## src/rtl/jk_seq_driver.sv

```systemverilog
// Control stage for a negedge JK-flip-flop counter bank: debounces the step button,
// holds a programmable next-state table, drives J/K plus one CK pulse per step and verifies the landing state.
module jk_seq_driver #(
  parameter int WIDTH      = 3,
  parameter int DEPTH      = 2**WIDTH,
  parameter int DEB_CYCLES = 4
) (
  input  logic             C,
  input  logic             R,
  input  logic             step_btn,
  input  logic             we,
  input  logic [WIDTH-1:0] waddr,
  input  logic [WIDTH-1:0] wdata,
  input  logic [WIDTH-1:0] Qfb,
  output logic [WIDTH-1:0] J,
  output logic [WIDTH-1:0] K,
  output logic             CK,
  output logic             busy,
  output logic             wr_drop,
  output logic             err
);

  localparam int CW = $clog2(DEB_CYCLES + 1);

  typedef enum logic [2:0] {
    S_IDLE     = 3'd0,
    S_SETUP    = 3'd1,
    S_PULSE_HI = 3'd2,
    S_PULSE_LO = 3'd3,
    S_CHECK    = 3'd4
  } state_e;

  // Minimal JK excitation: set bits that rise, reset bits that fall, hold the rest.
  function automatic logic [2*WIDTH-1:0] jk_excite(input logic [WIDTH-1:0] cur,
                                                   input logic [WIDTH-1:0] nxt);
    return {nxt & ~cur, ~nxt & cur};
  endfunction

  logic             sync1_q, sync2_q;
  logic             deb_q, deb_d;
  logic [CW-1:0]    deb_cnt_q, deb_cnt_d;
  logic             req_q, req_d;
  state_e           state_q, state_d;
  logic [WIDTH-1:0] t_q, t_d;
  logic [WIDTH-1:0] j_q, j_d;
  logic [WIDTH-1:0] k_q, k_d;
  logic             ck_q, ck_d;
  logic             busy_q, busy_d;
  logic             wr_drop_q, wr_drop_d;
  logic             err_q, err_d;
  logic             wr_ok_s;
  logic [WIDTH-1:0] tbl_q [DEPTH];

  // Debounce counter and level: flips only after DEB_CYCLES consecutive differing samples.
  always_comb begin
    deb_d     = deb_q;
    deb_cnt_d = '0;
    if (sync2_q != deb_q) begin
      if (deb_cnt_q == CW'(DEB_CYCLES - 1)) begin
        deb_d     = ~deb_q;
        deb_cnt_d = '0;
      end else begin
        deb_cnt_d = deb_cnt_q + CW'(1);
      end
    end else begin
      deb_cnt_d = '0;
    end
    req_d = deb_d & ~deb_q;
  end

  // Step sequencer next state and registered output values.
  always_comb begin
    state_d = state_q;
    t_d     = t_q;
    j_d     = j_q;
    k_d     = k_q;
    err_d   = err_q;
    case (state_q)
      S_IDLE: begin
        j_d = '0;
        k_d = '0;
        if (req_q) begin
          state_d = S_SETUP;
        end else begin
          state_d = S_IDLE;
        end
      end
      S_SETUP: begin
        // Lookup happens here so a write accepted in IDLE on the request edge is seen.
        t_d        = tbl_q[Qfb];
        {j_d, k_d} = jk_excite(Qfb, tbl_q[Qfb]);
        state_d    = S_PULSE_HI;
      end
      S_PULSE_HI: begin
        state_d = S_PULSE_LO;
      end
      S_PULSE_LO: begin
        state_d = S_CHECK;
      end
      S_CHECK: begin
        if (Qfb != t_q) begin
          err_d = 1'b1;
        end else begin
          err_d = err_q;
        end
        j_d     = '0;
        k_d     = '0;
        state_d = S_IDLE;
      end
      default: begin
        j_d     = '0;
        k_d     = '0;
        state_d = S_IDLE;
      end
    endcase
    ck_d      = (state_d == S_PULSE_HI);
    busy_d    = (state_d != S_IDLE);
    wr_ok_s   = we & (state_q == S_IDLE);
    wr_drop_d = we & (state_q != S_IDLE);
  end

  // Synchroniser, debouncer and sequencer registers.
  always_ff @(posedge C) begin
    if (R) begin
      sync1_q   <= 1'b0;
      sync2_q   <= 1'b0;
      deb_q     <= 1'b0;
      deb_cnt_q <= '0;
      req_q     <= 1'b0;
      state_q   <= S_IDLE;
      t_q       <= '0;
      j_q       <= '0;
      k_q       <= '0;
      ck_q      <= 1'b0;
      busy_q    <= 1'b0;
      wr_drop_q <= 1'b0;
      err_q     <= 1'b0;
    end else begin
      sync1_q   <= step_btn;
      sync2_q   <= sync1_q;
      deb_q     <= deb_d;
      deb_cnt_q <= deb_cnt_d;
      req_q     <= req_d;
      state_q   <= state_d;
      t_q       <= t_d;
      j_q       <= j_d;
      k_q       <= k_d;
      ck_q      <= ck_d;
      busy_q    <= busy_d;
      wr_drop_q <= wr_drop_d;
      err_q     <= err_d;
    end
  end

  // Next-state table; reset restores a plain binary count.
  always_ff @(posedge C) begin
    if (R) begin
      for (int i = 0; i < DEPTH; i++) begin
        tbl_q[i] <= WIDTH'(i + 1);
      end
    end else if (wr_ok_s) begin
      tbl_q[waddr] <= wdata;
    end
  end

  assign J       = j_q;
  assign K       = k_q;
  assign CK      = ck_q;
  assign busy    = busy_q;
  assign wr_drop = wr_drop_q;
  assign err     = err_q;

endmodule

```

## config.mk

```make
export PLATFORM = asap7
export DESIGN_NAME = jk_seq_driver
export DESIGN_NICKNAME = d
export VERILOG_FILES = /design/src/rtl/jk_seq_driver.sv
export SDC_FILE = /design/constraint.sdc
export NUM_CORES = 1
export LEC_CHECK = 0
export BUFFER_PORTS_ARGS = -buffer_cell BUFx2_ASAP7_75t_R
export CAP_MARGIN = 25
export CORE_ASPECT_RATIO = 1.5
export CORE_MARGIN = 1
export CORE_UTILIZATION = 35
export CORNER = BC
export CTS_CLUSTER_SIZE = 16
export DETAILED_ROUTE_END_ITERATION = 8
export SETUP_SLACK_MARGIN = 40.0
export SKIP_CTS_REPAIR_TIMING = 1
export SLEW_MARGIN = 20
export SYNTH_ARGS = -nofsm -noshare
export SYNTH_HDL_FRONTEND = slang
export SYNTH_SLANG_ARGS = --single-unit
```

## constraint.sdc

```tcl
# times in ps, capacitances in fF
create_clock -name C -period 320 [get_ports C]
set_input_delay 16 -clock C [delete_from_list [all_inputs] [get_ports C]]
set_output_delay 16 -clock C [all_outputs]
set_load 0.5 [all_outputs]
```

# Word-level counts from Yosys, hierarchy flattened
# Memory sizes are Yosys's and may differ from the RTL's.
# Cells that the tools add are included.
[op_classes]
n_addsub = 1
reduce_logical = 7
muxes = 14
n_eq_ne = 8
bitwise = 9
[op_table]
columns = ["operator", "n"]
rows = [
  ["3-bit by 2-bit equality test with 1-bit output, second input constant", 4],
  ["3-bit one-hot mux with 2 select lines", 2],
  ["3-bit one-hot mux with 4 select lines", 1],
  ["1-bit two-way mux", 9],
  ["3-bit bitwise AND", 2],
  ["3-bit two-way mux", 2],
  ["3-bit NOT", 2],
  ["3-bit nonzero test", 2],
  ["3-bit OR reduction", 2],
  ["3-bit by 1-bit adder with 3-bit output, second input constant", 1],
  ["1-bit bitwise AND", 3],
  ["3-bit by 1-bit equality test with 1-bit output, second input constant", 1],
  ["3-bit equality test, second input constant", 1],
  ["3-bit zero test", 1],
  ["3-bit inequality test", 1],
  ["1-bit NOT", 2],
  ["2-bit AND reduction", 1],
  ["2-bit OR reduction", 1],
  ["1-bit inequality test", 1],
]
[word_totals]
out_inout_bits = 10
mem_bits_rw = 24
reg_bits = 23
n_memories = 1
[mem_list]
columns = ["name", "depth", "width", "rd", "rd_ports_with_merged_regs", "write_ports", "line_no", "source"]
rows = [
  ["tbl_q", 8, 3, 1, 0, 8, "52", "logic [WIDTH-1:0] tbl_q [DEPTH];"],
]

# Depth between registers and ports, before layout
[depth]
word_depth = 7
ltp_mapped = 7
depth_no_buf = 4

# Worst setup path before layout
# OpenSTA, ideal clock, no wires.
[synth_path]
kind = "register to register"
startpoint = "register state_q[1]"
endpoint = "memory tbl_q[4][1]"
path_buffers = 2
path_stages_with_launch = 7
synth_period_minus_slack_ps = 160.6
t_arrival_ps = 145.6
required_ps = 305.0
path_slack_ps = 159.4
cell_sequence = "DFFHQNx1 -> BUFx6f -> AND3x4 -> AND4x1 -> BUFx6f -> AND3x1 -> AO21x2"
[synth_rtl]
columns = ["item", "line_no", "source"]
rows = [
  ["start, declared", "43", "state_e state_q, state_d;"],
  ["start signal, assigned", "144", "state_q <= state_d;"],
  ["end, declared", "52", ""],
]

==> impl_metrics.csv <==
group,metric,value,unit
power,power_density,9670,nW/um^2
route,drtIter0Drc,51,
sta,fmax,5300,MHz
logic_synthesis,netlist_instances,276,
worst_setup_path,r2r-end,"tbl_q[2][2]$_SDFFCE_PN0P_",
global_routing,grt_max_degree,21,
hold_path,hold_path.class,"in -> reg",
clocking,htreeDepth,2,
worst_setup_path,worstPathRequired,356,ps
sta,final-setup-viol-count,0,
power,peakVddDrop,2.75,mV
logic_synthesis,ys_seq_elements,47,
worst_setup_path,startpoint,"state_q[1]$_SDFF_PP0_",
route,detail_route.wl_per_cell,1.73,um
power,seq_power_share,0.590,
hold_path,whs_path_depth,2,
worst_setup_path,worstSetupPathType,"reg -> reg",
clocking,cts_buffers,5,
clocking,cts-root-buf,"BUFx4",
sta,finalMaxSlewViolations,0,
placement,portBuffers,22,
sta,finalSetupTns,0,ps
power,p_sw,97.6,uW
worst_setup_path,r2r_cells,4,
sta,finalClockSkew,2.51,ps
placement,dp_hpwl,514,um
route,drc,0,
global_routing,grt_use_total,0.0571,
worst_setup_path,path_depth,4,
floorplanning,initial_core_util,0.363,
hold_path,hold_start,"R",
clocking,ctsLongestPathBuffers,2,
power,comb_power_share,0.129,
logic_synthesis,ys_types,33,
cells_and_area,multiInputGateArea,19.2,sq um
clocking,cts_tree,"done",
cells_and_area,fill_cells,494,
worst_setup_path,worstPathMaxFanout,10,
cells_and_area,post-route-util,0.397,
route,drt-total-wl,666,um
logic_synthesis,synthArstFlopShare,0,
placement,place_congestion,0.532,
sta,hold_violations,0,
route,final_antenna_net_count,0,
sta,period_needed,189,ps
worst_setup_path,cp_slowest_cell,"DFFHQNx1",
power,switching_share,0.253,
global_routing,grt_first_pass_wirelength,1.09,mm
floorplanning,die_area,150,sq um
global_routing,overflow,0,
worst_setup_path,worstPathArrival,224,ps
logic_synthesis,synth_seq_area_share,0.376,
cells_and_area,area_growth,9.37,%
worst_setup_path,cp-endpoint,"tbl_q[2][2]$_SDFFCE_PN0P_",
clocking,cts.reportedPaths.clkPinSlew,19,ps
cells_and_area,seq_area,13.7,sq um
cells_and_area,antenna_cells,0,
logic_synthesis,synth_flop_cell,"DFFHQNx1",
floorplanning,rows,45,
route,drtPass1Iterations,3,
sta,rsz0062_at_grt,"false",
worst_setup_path,r2r_start,"state_q[1]$_SDFF_PP0_",
power,pwr-share-clk,0.281,
worst_setup_path,cp-start-kind,"register",
floorplanning,die_w,10.3,um
worst_setup_path,path_buf_inv,0,
sta,slew_headroom,0.701,
sta,tightest_slew,95.7,ps
power,p_int,288,uW
floorplanning,coreArea,100,sq um
status,outcome,"finished clean",
cells_and_area,fin_nets,308,
global_routing,grt_pass1_vias,2162,
worst_setup_path,critPathCaptureType,"register",
logic_synthesis,synth_area_per_cell,0.132,sq um
cells_and_area,final_common_cell,"DFFHQNx1",
worst_setup_path,reg2reg_slack,131,ps
power,power.leakage,0.0238,uW
floorplanning,ios,23,
logic_synthesis,syn_area,36.4,sq um
route,vias,2346,
floorplanning,die_h,14.5,um
worst_setup_path,critPathMaxStageDelay,62,ps
route,viasPerCell,6.11,
cells_and_area,drive_above_1_share,0.354,
logic_synthesis,yosysWarnings,1,
logic_synthesis,synthesis.nets,289,
clocking,insertion_delay,43,ps
clocking,clkSinkCount,47,
cells_and_area,final_cell_mix,"47 x DFFHQNx1, 31 x INVx1, 29 x BUFx2, 24 x NAND2x1",
worst_setup_path,cp_top_family,"simple AND/OR/NAND/NOR gates",
job,cap_violations,0,
sta,fin_crit_sh,0.589,
worst_setup_path,path_cells,"AND3x4 -> AND4x1 -> AND3x1 -> AO21x2",
## state kept, by name, indices dropped and copies added, names as in the netlist
register and count:
wr_drop 1, CK 1, t_q 3, deb_cnt_q 3, busy 1, req_q 1
sync2_q 1, sync1_q 1, tbl_q 24, J 3, deb_q 1, K 3
err 1, state_q 3
## kinds of logic (layout without fill, tap and decap cells)
family                 Yosys count  after routing  synth area share
AO/OA/AOI/OAI                   75             75             0.246
XOR/XNOR                         6              6            0.0264
buffers and inverters           51             69            0.0961
flip-flops                      47             47             0.376
AND/OR/NAND/NOR                 97             97             0.255
## per-stage QoR
| step | hold WS (ps) | instance area (sq um) | setup slack, ps | total power, uW | cells |
|---|---|---|---|---|---|
| 3_5_place_dp | 30.9 | 38.8 | 96.2 | 284 | 372 |
| 6_report | 3.75 | 39.8 | 131 | 385 | 384 |
| 5_1_grt | 3.19 | 39.8 | 126 | 395 | 384 |
| 3_3_place_gp | 31.1 | 38.8 | 99.3 | 284 | 372 |
| 4_1_cts | -15.9 | 39.4 | 132 | 385 | 378 |
| 2_1_floorplan | 18.2 | 36.4 | 159 | 279 | 276 |
## area by class of cell
cell class | count | share of cell area
multi-input cells | 178 | 0.482
flip-flops and latches | 47 | 0.344
well taps | 90 | 0.0659
repair buffers | 29 | 0.0535
inverters | 34 | 0.0395
clock buffers | 6 | 0.0146
## power by group through the flow
stage	logic, uW	registers, uW	clock network [uW]
after floorplan	43.1	236	0
after CTS	48.4	227	109
final	49.6	227	108
after global placement	48.2	236	0
after global routing	52.1	227	116
after detailed placement	48.3	236	0
## cells in the mapped netlist, types with 2 or more instances
master	instances	area, sq um
DFFHQNx1	47	13.7
INVx1	31	1.36
NAND2x1	24	2.10
AO21x1	19	1.66
OA21x2	19	1.94
AND3x1	14	1.22
AND2x2	13	1.14
NOR2x1	13	1.14
OR3x1	12	1.05
AND4x1	10	1.02
AO21x2	8	0.816
AOI211x1	8	1.40
BUFx6f	8	1.17
OA211x2	8	0.933
BUFx2	5	0.365
AO31x2	4	0.933
OA22x2	4	0.583
AND5x1	3	0.350
NOR3x1	3	0.481
XNOR2x2	3	0.481
XOR2x2	3	0.481
AO32x1	2	0.233
AOI21x1	2	0.233
BUFx3	2	0.175
INVx2	2	0.117
OR4x1	2	0.204
## worst min-delay path by stage
| stage | end | slack, ps |
|---|---|---|
| CTS | sync1_q$_SDFF_PP0_ | -16 |
| global placement | sync1_q$_SDFF_PP0_ | 31 |
| floorplan | sync1_q$_SDFF_PP0_ | 18 |
| detailed placement | sync1_q$_SDFF_PP0_ | 31 |
| global route | K[2]$_SDFFE_PP0N_ | 3 |
| finish | K[2]$_SDFFE_PP0N_ | 4 |
## per-layer routing
metal / global-route usage / wire length [um]
M7: 0 / 0
M6: 0 / 0
M5: 0.0202 / 18
M4: 0.0149 / 35
M3: 0.125 / 355
M2: 0.115 / 257
Note: power is estimated with default switching activity, not from simulation.
